$ cat config.mk
export PLATFORM = asap7
export DESIGN_NAME = serial_subtractor_flat
export DESIGN_NICKNAME = d
export VERILOG_FILES = /design/src/rtl/serial_subtractor_if.sv /design/src/rtl/serial_subtractor.sv /design/src/flat_wrapper.sv
export SDC_FILE = /design/constraint.sdc
export NUM_CORES = 1
export LEC_CHECK = 0
export BUFFER_PORTS_ARGS = -buffer_cell BUFx4_ASAP7_75t_R
export CAP_MARGIN = 25
export CORE_AREA = 1 1 14.3 14.5
export CORNER = BC
export DETAILED_ROUTE_END_ITERATION = 10
export DIE_AREA = 0 0 15.3 15.5
export PLACE_DENSITY = 0.87
export SLEW_MARGIN = 20
export SYNTH_ARGS = -nofsm -noshare
export SYNTH_HDL_FRONTEND = slang
export SYNTH_SLANG_ARGS = --single-unit
$ cat constraint.sdc
# times in ps, capacitances in fF
create_clock -name clk -period 257 [get_ports clk]
set_input_delay 25.7 -clock clk [delete_from_list [all_inputs] [get_ports clk]]
set_output_delay 25.7 -clock clk [all_outputs]
set_load 0.5 [all_outputs]
$ cat src/rtl/serial_subtractor_if.sv
// serial_subtractor_if: start/done handshake, operands and result/flag bus of the serial subtractor
interface serial_subtractor_if #(parameter int WIDTH = 32);
  logic             start;
  logic [WIDTH-1:0] A;
  logic [WIDTH-1:0] B;
  logic             busy;
  logic             done;
  logic [WIDTH-1:0] D;
  logic             Bout;
  logic             V;
  logic             Z;
  modport master (output start, A, B, input busy, done, D, Bout, V, Z);
  modport slave  (input start, A, B, output busy, done, D, Bout, V, Z);
endinterface

$ cat src/rtl/serial_subtractor.sv
// serial_subtractor: bit-serial D = A + ~B + 1, one bit per clock, with borrow/overflow/zero flags
module serial_subtractor #(
  parameter int WIDTH = 32
) (
  input logic               clk,
  input logic               rst_n,
  serial_subtractor_if.slave bus
);
  localparam int CW = $clog2(WIDTH);
  typedef enum logic [1:0] {IDLE, RUN, DONE} state_t;
  state_t           state_q, state_d;
  logic [WIDTH-1:0] a_q, a_d, b_q, b_d, sh_q, sh_d, d_q, d_d;
  logic [CW-1:0]    cnt_q, cnt_d;
  logic             carry_q, carry_d, am_q, am_d, bm_q, bm_d;
  logic             bout_q, bout_d, v_q, v_d, z_q, z_d, busy_q, busy_d, done_q, done_d;
  logic             nb, s, cy;
  logic [WIDTH-1:0] dn;
  assign nb = ~b_q[0];
  assign s  = a_q[0] ^ nb ^ carry_q;
  assign cy = (a_q[0] & nb) | (a_q[0] & carry_q) | (nb & carry_q);
  assign dn = {s, sh_q[WIDTH-1:1]};
  assign bus.busy = busy_q;
  assign bus.done = done_q;
  assign bus.D    = d_q;
  assign bus.Bout = bout_q;
  assign bus.V    = v_q;
  assign bus.Z    = z_q;
  // next state: capture in IDLE, shift one full-adder bit per RUN cycle, publish result on the last bit
  always_comb begin
    state_d = state_q;
    a_d     = a_q;
    b_d     = b_q;
    sh_d    = sh_q;
    d_d     = d_q;
    cnt_d   = cnt_q;
    carry_d = carry_q;
    am_d    = am_q;
    bm_d    = bm_q;
    bout_d  = bout_q;
    v_d     = v_q;
    z_d     = z_q;
    busy_d  = busy_q;
    done_d  = done_q;
    case (state_q)
      IDLE: if (bus.start) begin
        a_d     = bus.A;
        b_d     = bus.B;
        am_d    = bus.A[WIDTH-1];
        bm_d    = bus.B[WIDTH-1];
        carry_d = 1'b1;
        cnt_d   = '0;
        busy_d  = 1'b1;
        state_d = RUN;
      end
      RUN: begin
        a_d     = a_q >> 1;
        b_d     = b_q >> 1;
        sh_d    = dn;
        carry_d = cy;
        cnt_d   = cnt_q + 1'b1;
        if (cnt_q == CW'(WIDTH - 1)) begin
          d_d     = dn;
          bout_d  = ~cy;
          v_d     = (am_q != bm_q) & (dn[WIDTH-1] != am_q);
          z_d     = dn == '0;
          done_d  = 1'b1;
          busy_d  = 1'b0;
          state_d = DONE;
        end
      end
      DONE: begin
        done_d  = 1'b0;
        state_d = IDLE;
      end
      default: state_d = IDLE;
    endcase
  end
  // state register with synchronous active-low reset that aborts any operation in flight
  always_ff @(posedge clk) begin
    if (!rst_n) begin
      state_q <= IDLE;
      a_q     <= '0;
      b_q     <= '0;
      sh_q    <= '0;
      d_q     <= '0;
      cnt_q   <= '0;
      carry_q <= 1'b0;
      am_q    <= 1'b0;
      bm_q    <= 1'b0;
      bout_q  <= 1'b0;
      v_q     <= 1'b0;
      z_q     <= 1'b0;
      busy_q  <= 1'b0;
      done_q  <= 1'b0;
    end else begin
      state_q <= state_d;
      a_q     <= a_d;
      b_q     <= b_d;
      sh_q    <= sh_d;
      d_q     <= d_d;
      cnt_q   <= cnt_d;
      carry_q <= carry_d;
      am_q    <= am_d;
      bm_q    <= bm_d;
      bout_q  <= bout_d;
      v_q     <= v_d;
      z_q     <= z_d;
      busy_q  <= busy_d;
      done_q  <= done_d;
    end
  end
endmodule

$ cat src/flat_wrapper.sv
// flat-port wrapper written by rule: the top's interface ports become plain ports
module serial_subtractor_flat 
#(
  parameter int WIDTH = 32
)
  (clk, rst_n, bus_start, bus_A, bus_B, bus_busy, bus_done, bus_D, bus_Bout, bus_V, bus_Z);
  serial_subtractor_if #(.WIDTH(WIDTH)) bus_i ();
  input logic clk;
  input logic rst_n;
  input wire logic [$bits(bus_i.start)-1:0] bus_start;
  input wire logic [$bits(bus_i.A)-1:0] bus_A;
  input wire logic [$bits(bus_i.B)-1:0] bus_B;
  output wire logic [$bits(bus_i.busy)-1:0] bus_busy;
  output wire logic [$bits(bus_i.done)-1:0] bus_done;
  output wire logic [$bits(bus_i.D)-1:0] bus_D;
  output wire logic [$bits(bus_i.Bout)-1:0] bus_Bout;
  output wire logic [$bits(bus_i.V)-1:0] bus_V;
  output wire logic [$bits(bus_i.Z)-1:0] bus_Z;
  assign bus_i.start = bus_start;
  assign bus_i.A = bus_A;
  assign bus_i.B = bus_B;
  assign bus_busy = bus_i.busy;
  assign bus_done = bus_i.done;
  assign bus_D = bus_i.D;
  assign bus_Bout = bus_i.Bout;
  assign bus_V = bus_i.V;
  assign bus_Z = bus_i.Z;
  serial_subtractor #(.WIDTH(WIDTH)) u_core (.clk(clk), .rst_n(rst_n), .bus(bus_i));
endmodule
After elaboration in Yosys (flattened, before gate mapping)

Index checks and enable logic that the tools add are counted.

Register bits: 143
Input bits: 67
Output and inout port bits: 37
Word-level logic and storage cells: 57

$add $sub $neg: 1
Equality and inequality tests: 7
Muxes and demuxes: 15
Bitwise gates (word level): 10
Reduce and logical (&&, ||, !) cells: 10

Operators with widths:

| operator                                      | number |
|---|---|
| case mux 32 bit (2 select lines)              | 2 |
| 2-to-1 mux 32 bit                             | 2 |
| zero test 32 bit                              | 1 |
| case mux 5 bit (2 select lines)               | 1 |
| AND reduction 2 bit                           | 5 |
| case mux 1 bit (2 select lines)               | 3 |
| adder 5 x 1 -> 5 bit, second input constant   | 1 |
| == test 5 bit, second input constant          | 1 |
| 2-to-1 mux 5 bit                              | 1 |
| AND 1 bit                                     | 4 |
| 2-to-1 mux 2 bit                              | 2 |
| case mux 2 bit (2 select lines)               | 1 |
| nonzero test 2 bit                            | 2 |
| 2-to-1 mux 1 bit                              | 3 |
| AND reduction 3 bit                           | 1 |
| == test 2 x 1 -> 1 bit, second input constant | 1 |
| == test 2 bit, second input constant          | 1 |
| zero test 2 bit                               | 1 |
| != test 1 bit                                 | 2 |
| != test 2 x 1 -> 1 bit, second input constant | 1 |
| != test 2 bit, second input constant          | 1 |
| inverter 1 bit                                | 2 |
| OR 1 bit                                      | 2 |
| bitwise XOR 1 bit                             | 2 |

Logic depth before layout (Yosys ltp)

Gate-level depths: netlist of run 1.

Depth after elaboration: 5
Gate-level depth with buffers: 7
Gate-level depth less buffers: 6

Worst setup path before layout of run 1

OpenSTA, ideal clock, no wires.

Kind: flip-flop to flip-flop
Start point: register u_core.b_q[0]
End point: register u_core.z_q (netlist: u_core.bus.Z)
Library setup time: 15.1 ps
Data arrival time: 177.7 ps
Path slack: 64.2 ps
Cell stages (with the launch flop): 7
Buffers on the path: 0
Clock period less this slack: 192.8 ps
Cell sequence: DFFHQNx1 > INVx1 > FAx1 > INVx1 > AND5x1 > AND4x1 > AO21x1

Longest elaborated chain between the ends: 4

Ends and longest elaborated chain:

| what                            | RTL line                 | RTL |
|---|---|---|
| start, declared                 | serial_subtractor.sv:12  | `logic [WIDTH-1:0] a_q, a_d, b_q, b_d, sh_q, sh_d, d_q, d_d;` |
| start signal, assigned          | serial_subtractor.sv:83  | `b_q <= '0;` |
| start signal, assigned          | serial_subtractor.sv:98  | `b_q <= b_d;` |
| inverter 1 bit                  | serial_subtractor.sv:18  | `assign nb = ~b_q[0];` |
| bitwise XOR 1 bit (2 in series) | serial_subtractor.sv:19  | `assign s = a_q[0] ^ nb ^ carry_q;` |
| net u_core.s                    | serial_subtractor.sv:16  | `logic nb, s, cy;` |
| zero test 32 bit                | serial_subtractor.sv:65  | `z_d = dn == '0;` |
| end signal, assigned            | serial_subtractor.sv:107 | `z_q <= z_d;` |
| end, declared                   | serial_subtractor.sv:15  | `logic bout_q, bout_d, v_q, v_d, z_q, z_d, busy_q, busy_d, done_q, done_d;` |

The timed path passes the listed nets, and every way through them passes these cells.
A chain may end at the register's enable or synchronous reset.

Worst setup path after layout of run 1

Start point: register u_core.cnt_q[1]
End point: register u_core.d_q[27] (netlist: u_core.bus.D[27])

Longest elaborated chain between the ends: 2

Ends and longest elaborated chain:

| what                          | RTL line                 | RTL |
|---|---|---|
| start, declared               | serial_subtractor.sv:13  | `logic [CW-1:0] cnt_q, cnt_d;` |
| start signal, assigned        | serial_subtractor.sv:101 | `cnt_q <= cnt_d;` |
| == test 5 bit                 | serial_subtractor.sv:61  | `if (cnt_q == CW'(WIDTH - 1)) begin` |
| AND reduction 2 bit (no line) | --                       |  |
| end signal, assigned          | serial_subtractor.sv:85  | `d_q <= '0;` |
| end signal, assigned          | serial_subtractor.sv:100 | `d_q <= d_d;` |
| end, declared                 | serial_subtractor.sv:12  |  |

No other way between the ends.

==> summary.txt, run 1 <==
STA
  – Max-slew violations: 0
  – Worst-margin pin slew: approximately 120 ps
  – Fin crit share: 0.945
  – Final setup violation count: 0
  – Unrepaired setup endpoints after global routing: no
  – Skew final: roughly 3.8 ps
  – Minimum clock period: ~240 ps
  – Final Hold Vio Count: 0
  – Setup_tns: 0 ps
  – Peak Freq: approximately 4100 MHz
  – Relative slew margins: 0.611

Worst setup path
  – Reg2Reg Depth: 5
  – Setup crit end kind: flip-flop
  – CP arrival: about 300 ps
  – CP Launch Type: flip-flop
  – Kind of critical path: reg -> reg
  – Worst EP required: roughly 310 ps
  – Max FO, Critical Path: between 50 and 60

Clock network
  – Number of H-tree levels: 4
  – Clk pin slew, worst setup/hold paths: 13 ps
  – Sink Count: around 140
  – Clock Latency Late Sink: between 60 and 70 ps
  – CTS buffer count: 17
  – Post_cts resized: 0
  – Clk root buf: BUFx4
  – CTS tree: done
  – CTS max path bufs: 2
  – Setup Buffers After CTS: 0

Routing
  – Vias post-DR: 6778
  – Routed Wire Length: ~1700 um
  – First drt pass iteration count: 4
  – Wirelength per Cell: around 1.7 um
  – 1st-iter DRT viols: approximately 250
  – Antenna Nets Post-Route: 0
  – DRC errors left: 0
  – Vias/cell: ~7.0

Placement
  – Gpl congestion: 0.544
  – PortBufs: between 100 and 150
  – Post-DP HPWL: approximately 1100 um
  – Placed Cells: approximately 930

Run
  – Max-cap violations: 0

Global route
  – Largest net degree at the start of global routing: 60
  – Vias in the first global route: about 6300
  – Most Used Layer, Global Route: M2
  – All-Layer GR Usage: 0.0878
  – M2 Use GR: 0.197
  – M4 Use GR: 0.0314
  – Global-route wire length before repair: 2750 um
  – Grt ovf: 0
  – M3 Use GR: 0.169

Finish
  – NumNets Final: ~930
  – Post-layout util: 0.641
  – Area delta synth->final: 17.7%
  – # diodes: 0
  – # fillers: between 800 and 900
  – Post-Layout Cell Count: 971
  – Share of layout cells above drive strength 1: 0.348

Synth
  – Xor/xnor share of the synthesized area: 0
  – Mapped Area: between 90 and 100 sq um
  – Simple-Gate Fraction of Synth Area: 0.180
  – Mapped Nets: roughly 850
  – Yosys top cell area share: 0.434
  – Most frequent cell after synthesis: DFFHQNx1
  – Synth area leaders: DFFHQNx1, OA211x2, NAND2x1
  – Top FF cell, synth: DFFHQNx1
  – Cell count after synthesis: 780
  – Average cell area after synthesis: between 0.1 and 0.15 sq um
  – Async S/R FF share, synth: 0
  – Compound-gate portion of the synthesized area: 0.260
  – Synthesized flop and latch total: between 100 and 150
  – Yosys top cell by area: DFFHQNx1
  – Adder-cell share of the synthesized area: 0.00214
  – Synth cell count leaders: DFFHQNx1, INVx1, OA211x2
  – Library cells used by synthesis: 25
  – Largest family of logic cells by synthesized area: compound AO/OA/AOI/OAI gates
  – Register area share after synthesis: 0.434
  – Ys Warns: 1

Hold path
  – Hold crit path type: in -> reg
  – WHS Path Cells: 3

Floorplanning
  – Full die area: around 240 sq um
  – Die Ht: 15.5 um
  – Num rows: 49
  – Initial core utilization: 0.545
  – Core Box Area: ~180 sq um
  – Boundary Pins: approximately 100
  – Die X: 15.3 um

Pwr
  – Peak supply drop: a little over 7000 uV
  – Leakage: ~73 nW
  – Pwr dens: roughly 20000 mW/mm^2

Run status
  – Status: completed
[timing repair]
item                                   in CTS  in global routing
hold buffers                                1                 12
endpoints found under the hold margin       1                 12
setup endpoints to repair                   0                  0
[cell families (layout without fill, tap and decap cells)]
family / Yosys count / count (layout)
flops: 142 / 142
compound gates: 234 / 234
simple gates: 193 / 193
fa+ha+maj: 1 / 1
buf+inv: 210 / 303
[through the flow]
step / total power [mW] / instance area (sq um) / worst slack, ps / hold slack, ps
6_report: 2.24 / 112 / 14.2 / 2.85
5_1_grt: 2.29 / 112 / 28.6 / 0.129
4_1_cts: 2.25 / 111 / 53.1 / 1.07
3_5_place_dp: 1.25 / 105 / 48.9 / 35.7
3_3_place_gp: 1.24 / 105 / 51.9 / 35.5
2_1_floorplan: 1.19 / 95.4 / 64.2 / 34.3
[flip-flops by register name (all words and copies together) (netlist names)]
signal           cells
u_core.a_q          32
u_core.bus.Bout      1
u_core.cnt_q         5
u_core.bus.D        32
u_core.bus.done      1
u_core.b_q          32
u_core.bus.Z         1
u_core.sh_q         31
u_core.am_q          1
u_core.bus.V         1
u_core.state_q       2
u_core.bm_q          1
u_core.bus.busy      1
u_core.carry_q       1
[placed cells by master (no fill, tap or decap), drive strengths merged]
cell type / instances
AND2: 7
AND3: 68
AND4: 7
AND5: 4
AO21: 93
AO32: 2
AOI21: 1
AOI221: 1
BUF: 155
DFFHQN: 142
FA: 1
INV: 148
NAND2: 98
OA21: 6
OA211: 123
OAI21: 1
OAI22: 7
OR2: 1
OR3: 7
OR5: 1
[power breakdown]
part,internal [mW],switching [mW],leakage [nW]
clock network,0.658,0.360,6.13
registers,0.896,0.0369,23.1
logic,0.164,0.130,43.6
total,1.72,0.527,72.8
[worst max-delay path: stages, from the launching register on]
cell and delay [ps]:
DFFHQNx1 44, OR5x1 43, OR3x1 27, BUFx6f 21, NAND2x2 50, OAI22x1 15
[cell type report]
type | count | area, sq um | area share
tap | 98 | 2.86 | 0.0255
sequential | 142 | 41.4 | 0.369
clock inverter | 6 | 0.627 | 0.00559
inverter | 142 | 6.24 | 0.0556
clock buffer | 25 | 5.77 | 0.0515
multi-input combinational | 428 | 42.3 | 0.377
timing repair buffer | 130 | 13.0 | 0.116
[layer usage]
layer  part of all wire  routed length [um]  up-vias
M2                 0.39                 658     3605
M7                    0                   0        -
M1                    -                   -     2774
M3                 0.49                 827      329
M4                0.084                 142       70
M5                0.041                  70        0
M6                    0                   0        0
[path summary, 6_finish.rpt]
kind | start | endpoint | slack (ps)
hold reg to reg | u_core.sh_q[27] | u_core.bus.D[26] | 35
setup / recovery | u_core.cnt_q[1] | u_core.bus.D[27] | 14
setup reg to reg | u_core.cnt_q[1] | u_core.bus.D[27] | 14
hold / removal | bus_A[2] | u_core.a_q[2] | 3
Note: power is estimated with default switching activity, not from simulation.
==> run 2: changes to the inputs <==
--- a/config.mk
+++ b/config.mk
@@ -11,6 +11,7 @@
 export CORNER = BC
 export DETAILED_ROUTE_END_ITERATION = 10
 export DIE_AREA = 0 0 15.3 15.5
+export GPL_TIMING_DRIVEN = 0
 export PLACE_DENSITY = 0.87
 export SLEW_MARGIN = 20
 export SYNTH_ARGS = -nofsm -noshare
==> summary.txt, run 2 (synthesized netlist as in run 1, its figures left out) <==
Global route
  – Largest net degree at the start of global routing: 17 (-72%)
  – All-Layer GR Usage: 0.0938 (+0.00605)
  – Global-route wire length before repair: 2910 um (+5.9%)
  – Vias in the first global route: 6563 (+3.9%)
  – Grt ovf: 0 (unchanged)

Clock network
  – Setup Buffers After CTS: 0 (unchanged)
  – Clk pin slew, worst setup/hold paths: 14 ps (about the same)
  – Sink Count: 142 (unchanged)
  – Number of H-tree levels: 4 (unchanged)
  – CTS buffer count: 17 (unchanged)
  – Clk root buf: BUFx4
  – CTS max path bufs: 2 (unchanged)
  – CTS tree: done
  – Clock Latency Late Sink: 62 ps (about the same)

Run
  – Max-cap violations: 0 (unchanged)

Routing
  – M3 WL: 876 um (+5.9%)
  – M2 WL: 667 um (+1.4%)
  – DRC errors left: 0 (unchanged)
  – Vias/cell: 6.96 (-0.35%)
  – DR WL M4: 190 um (+34%)
  – Wirelength per Cell: 1.78 um (+1.8%)
  – 1st-iter DRT viols: 199 (-21%)
  – First drt pass iteration count: 4 (unchanged)
  – Vias post-DR: 7088 (+4.6%)
  – Antenna Nets Post-Route: 0 (unchanged)
  – Routed Wire Length: 1810 um (+6.8%)

STA
  – Worst-margin pin slew: 72.7 ps (-51.7 ps)
  – Unrepaired setup endpoints after global routing: no
  – Minimum clock period: 212 ps (-30.7 ps)
  – Max-slew violations: 0 (unchanged)
  – Relative slew margins: 0.773 (+0.161)
  – Final Hold Vio Count: 0 (unchanged)
  – Fin crit share: 0.826 (-0.119)
  – Skew final: 4.18 ps (+0.417 ps)
  – Peak Freq: 4710 MHz (+14%)
  – Setup_tns: 0 ps (unchanged)
  – Final setup violation count: 0 (unchanged)

Finish
  – Most common cell after layout, fill and taps aside: DFFHQNx1
  – # diodes: 0 (unchanged)
  – NumNets Final: 976 (+5.1%)
  – # fillers: 899 (+6.1%)
  – Finished Cell Area: 114 sq um (+2.0%)
  – Post-Layout Cell Count: 1019 (+4.9%)
  – Area delta synth->final: 20.0%
  – Highest-count cells in the layout ignoring fill and taps: DFFHQNx1, INVx1, OA211x2, BUFx4, NAND2x1
  – Share of layout cells above drive strength 1: 0.378 (+0.0296)

Pwr
  – Gate power share: 0.145 (+0.014)
  – Sequential power share: 0.445 (+0.029)
  – Leakage: 75.0 nW (+2.9%)
  – Peak supply drop: 6170 uV (-13%)
  – Switching Power: 0.534 mW (+1.4%)
  – Clock power frac: 0.410 (-0.043)
  – Pwr dens: 18300 mW/mm^2 (-8.6%)
  – Net Sw Frac: 0.255 (+0.0205)
  – Internal: 1.56 mW (-9.2%)

Worst setup path
  – Max FO, Critical Path: 4 (-93%)
  – CP arrival: 265 ps (-34 ps)
  – Worst EP required: 309 ps (-4 ps)
  – Setup crit end kind: flip-flop
  – CP Launch Type: flip-flop
  – Kind of critical path: reg -> reg

Floorplanning
  – Num rows: 49 (unchanged)
  – Die Ht: 15.5 um (unchanged)
  – Initial core utilization: 0.545 (unchanged)
  – Die X: 15.3 um (unchanged)
  – Core Box Area: 175 sq um (unchanged)
  – Full die area: 237 sq um (unchanged)
  – Boundary Pins: 104 (unchanged)

Placement
  – Gpl congestion: 0.569 (+4.7%)
  – PortBufs: 102 (-0.97%)
  – Placed Cells: 980 (+5.7%)
  – Post-DP HPWL: 1320 um (+20%)
  – Area after DPL: 109 sq um (+3.6%)

Hold path
  – Hold crit path type: in -> reg

Run status
  – Status: completed
==> run 2: critical path, cell delays in order, from the launching register on <==
cell	delay (ps)
DFFHQNx1	40
INVx1	14
FAx1	62
INVx1	20
AND5x1	30
AND4x1	23
AO21x1	14
==> run 2: power by group through the flow <==
stage	clock network, mW	registers [mW]	logic, mW
final	0.858	0.931	0.304
after floorplan	0	0.952	0.239
after detailed placement	0	0.955	0.301
after global routing	0.885	0.933	0.318
after global placement	0	0.955	0.298
after CTS	0.861	0.932	0.302
==> run 2: path summary, 6_finish.rpt <==
kind,from,endpoint,slack (ps),depth (start not counted)
setup / recovery,u_core.b_q[0],u_core.bus.Z,45,6
hold / removal,bus_A[0],u_core.a_q[0],2,3
hold reg to reg,u_core.bus.D[27],u_core.bus.D[27],36,1
setup reg to reg,u_core.b_q[0],u_core.bus.Z,45,6
==> run 2: through the flow <==
stage	setup slack [ps]	hold slack [ps]	util	power (mW)
2_1_floorplan	64.2	34.3	-	1.19
6_report	44.8	2.14	0.654	2.09
4_1_cts	45.4	0.808	0.652	2.09
5_1_grt	37.6	0.0575	0.654	2.14
3_5_place_dp	40.5	35.7	0.621	1.26
3_3_place_gp	39.7	35.4	0.621	1.25
==> run 2: what timing repair did <==
action	CTS	global route
resized for setup	0	0
endpoints found under the setup margin	0	0
hold buffers	2	5
endpoints found under the hold margin	2	5
==> run 2: layer usage <==
metal	vias up	global-route usage	share of wire
M1	2869	-	-
M2	3658	0.209	0.37
M3	490	0.185	0.48
M4	71	0.0306	0.10
M5	0	0.0350	0.044
M6	0	0	0
M7	-	0	0
==> run 2: area by class of cell <==
type	count	area [sq um]	area share
Buffer	68	5.55	0.0485
Clock inverter	9	0.904	0.00790
Tap cell	98	2.86	0.0250
Timing Repair Buffer	109	10.9	0.0954
Inverter	142	6.23	0.0544
Sequential cell	142	41.4	0.362
Multi-Input combinational cell	428	42.2	0.369
Clock buffer	23	4.37	0.0382
==> run 3: changes to the inputs <==
--- a/config.mk
+++ b/config.mk
@@ -5,14 +5,15 @@
 export SDC_FILE = /design/constraint.sdc
 export NUM_CORES = 1
 export LEC_CHECK = 0
+export ABC_AREA = 1
 export BUFFER_PORTS_ARGS = -buffer_cell BUFx4_ASAP7_75t_R
 export CAP_MARGIN = 25
-export CORE_AREA = 1 1 14.3 14.5
+export CORE_AREA = 1 1 14.2 14.4
 export CORNER = BC
 export DETAILED_ROUTE_END_ITERATION = 10
-export DIE_AREA = 0 0 15.3 15.5
+export DIE_AREA = 0 0 15.2 15.4
 export GPL_TIMING_DRIVEN = 0
-export PLACE_DENSITY = 0.87
+export PLACE_DENSITY = 0.86
 export SLEW_MARGIN = 20
 export SYNTH_ARGS = -nofsm -noshare
 export SYNTH_HDL_FRONTEND = slang
==> constraint.sdc (replaced) <==
# times in ps, capacitances in fF
create_clock -name clk -period 215 [get_ports clk]
set_input_delay 21.5 -clock clk [delete_from_list [all_inputs] [get_ports clk]]
set_output_delay 21.5 -clock clk [all_outputs]
set_load 0.5 [all_outputs]
==> summary.txt, run 3 <==
Clock network
  – Clock Latency Late Sink: 63 ps (about the same)
  – Post-cts hold buffer count: 67 (+65)
  – Setup Buffers After CTS: 0 (unchanged)
  – Sink Count: 142 (unchanged)
  – Post_cts resized: 0 (unchanged)
  – CTS buffer count: 17 (unchanged)
  – Clk pin slew, worst setup/hold paths: 13 ps (about the same)
  – Number of H-tree levels: 4 (unchanged)
  – CTS max path bufs: 2 (unchanged)
  – CTS tree: done
  – Clk root buf: BUFx4

STA
  – Relative slew margins: 0.788 (+0.0146)
  – Max-slew violations: 0 (unchanged)
  – Skew final: 3.49 ps (-0.683 ps)
  – Final Hold Vio Count: 0 (unchanged)
  – Peak Freq: 5120 MHz (+8.6%)
  – Final setup violation count: 0 (unchanged)
  – Worst-margin pin slew: 68.0 ps (-4.66 ps)
  – Unrepaired setup endpoints after global routing: no
  – Setup_tns: 0 ps (unchanged)
  – Final setup margin: 19.6 ps (-25.2 ps)
  – Minimum clock period: 195 ps (-16.8 ps)
  – Fin crit share: 0.909 (+0.0833)

Finish
  – Post-Layout Cell Count: 996 (-2.3%)
  – NumNets Final: 953 (-2.4%)
  – Post-layout util: 0.678 (+0.0239)
  – Area delta synth->final: 26.0%
  – # diodes: 0 (unchanged)
  – Share of layout cells above drive strength 1: 0.398 (+0.0197)
  – Most common cell after layout, fill and taps aside: DFFHQNx1
  – Highest-count cells in the layout ignoring fill and taps: DFFHQNx1, BUFx2, BUFx4, NAND2x1, AO21x1

Floorplanning
  – Full die area: 234 sq um (-1.3%)
  – Num rows: 49 (unchanged)
  – Die Ht: 15.4 um (-0.65%)
  – Core Box Area: 174 sq um (-0.82%)
  – Initial core utilization: 0.538 (-0.00710)
  – Die X: 15.2 um (-0.65%)
  – Boundary Pins: 104 (unchanged)

Worst setup path
  – Worst EP required: 266 ps (-44 ps)
  – Critical Path, Cell by Cell: NOR2x2 -> NAND2x2 -> NOR2x2 -> NAND2x2 -> NAND2x2 -> BUFx12f -> AOI22x1
  – CP peak stage delay: 47 ps (-15 ps)
  – CP arrival: 246 ps (-19 ps)
  – Kind of critical path: reg -> reg
  – Crit path max-delay cell type: DFFHQNx1
  – Crit Reg-Reg Startpoint: u_core.cnt_q[0]
  – Crit-path most repeated cell: NAND2x2
  – Max FO, Critical Path: 10 (+6)
  – Setup crit end kind: flip-flop
  – Critical path launch point: u_core.cnt_q[0]
  – CP Launch Type: flip-flop

Pwr
  – Peak supply drop: 8000 uV (+30%)
  – Switching Power: 0.700 mW (+31%)
  – Net Sw Frac: 0.256 (+0.000593)
  – Clock power frac: 0.420 (+0.010)
  – Sequential power share: 0.412 (-0.033)
  – Gate power share: 0.168 (+0.023)
  – Pwr dens: 23300 mW/mm^2 (+27%)
  – Internal: 2.04 mW (+31%)
  – Leakage: 71.2 nW (-5.0%)

Global route
  – Vias in the first global route: 6616 (+0.81%)
  – All-Layer GR Usage: 0.0987 (+0.00492)
  – Grt ovf: 0 (unchanged)
  – Largest net degree at the start of global routing: 17 (unchanged)
  – Global-route wire length before repair: 3070 um (+5.3%)

Routing
  – Vias/cell: 6.69 (-3.9%)
  – Wirelength per Cell: 1.83 um (+2.9%)
  – 1st-iter DRT viols: 148 (-26%)
  – Antenna Nets Post-Route: 0 (unchanged)
  – DRC errors left: 0 (unchanged)
  – Routed Wire Length: 1820 um (+0.55%)
  – Vias post-DR: 6659 (-6.1%)
  – First drt pass iteration count: 4 (unchanged)

Synth
  – Mapped Area: 93.4 sq um (-2.1%)
  – Synth cell count leaders: DFFHQNx1, NAND2x1, AO21x1
  – Register area share after synthesis: 0.444 (+0.00936)
  – Async S/R FF share, synth: 0 (unchanged)
  – Library cells used by synthesis: 29 (+16%)
  – Cell count after synthesis: 696 (-11%)
  – Synth area leaders: DFFHQNx1, NAND2x1, AO21x1
  – Yosys top cell by area: DFFHQNx1
  – Top FF cell, synth: DFFHQNx1
  – Ys Warns: 1 (unchanged)
  – Yosys top cell area share: 0.444 (+0.00936)
  – Mapped Nets: 764 (-9.9%)
  – Average cell area after synthesis: 0.134 sq um (+9.7%)
  – Most frequent cell after synthesis: DFFHQNx1
  – Synthesized flop and latch total: 142 (unchanged)

Placement
  – Placed Cells: 897 (-8.5%)
  – PortBufs: 103 (+0.98%)
  – Post-DP HPWL: 1300 um (-1.5%)
  – Dpl ws: 26.6 ps (-13.9 ps)
  – Gpl congestion: 0.581 (+2.0%)

Run
  – Max-cap violations: 0 (unchanged)

Run status
  – Status: completed

Hold path
  – Hold Startpoint: rst_n
  – Hold crit path type: in -> reg
[run 3: cell types whose count changed after synthesis, sizes merged, moves of 7 or more]
cell	before	now
NOR2	0	81
BUF	68	53
INV	142	58
OAI22	7	0
OA211	123	66
OA21	6	15
AND4	7	0
AOI21	1	39
AND3	68	3
AOI22	0	23
[run 3: worst max-delay path, delay by kind of cell, from the launching register on]
family / cells / cell delay, ps
AO/OA/AOI/OAI: 1 / 13
flip-flops: 1 / 47
AND/OR/NAND/NOR: 5 / 93
buffers and inverters: 1 / 21
[run 3: logic make-up after synthesis]
logic type	after synthesis	share of synthesized area
and+or+nand+nor	200	0.196
buffers and inverters	111	0.0792
adders and majority gates	1	0.00219
AOI/OAI and AO/OA	242	0.280
DFF	142	0.444
[run 3: power by group through the flow]
stage / clock network [mW] / registers [mW] / logic [mW]
after CTS: 1.16 / 1.13 / 0.459
after detailed placement: 0 / 1.16 / 0.429
final: 1.15 / 1.13 / 0.459
after global routing: 1.19 / 1.13 / 0.479
after global placement: 0 / 1.16 / 0.424
after floorplan: 0 / 1.15 / 0.348
[run 3: final cells by class]
cell class / instances / area [sq um]
multi-input combinational: 443 / 44.6
clock buffer: 23 / 5.26
inverter: 58 / 2.77
clock inverter: 9 / 0.773
fill: 766 / 56.0
timing repair buffer: 170 / 15.4
sequential: 142 / 41.4
tap: 98 / 2.86
buffer: 53 / 4.62
[run 3: routing by layer]
metal,GRT usage,up-vias,routed length [um]
M1,-,2703,-
M2,0.222,3522,688
M3,0.197,362,905
M4,0.0321,72,162
M5,0.0323,0,68
M6,0,0,0
M7,0,-,0
[run 3: through the flow]
step	hold slack, ps	total power [mW]	area, sq um
after floorplan	30.1	1.50	93.4
after global placement	36.3	1.58	107
after detailed placement	36.2	1.59	107
after CTS	4.28	2.75	118
after global routing	3.00	2.80	118
final	4.83	2.74	118
[run 3: worst paths after layout]
check | end | slack, ps | cells past startpoint
setup reg to reg | u_core.bus.D[4] | 20 | 7
hold / removal | u_core.bus.D[3] | 5 | 4
hold reg to reg | u_core.bus.D[9] | 37 | 1
setup / recovery | u_core.bus.D[4] | 20 | 7
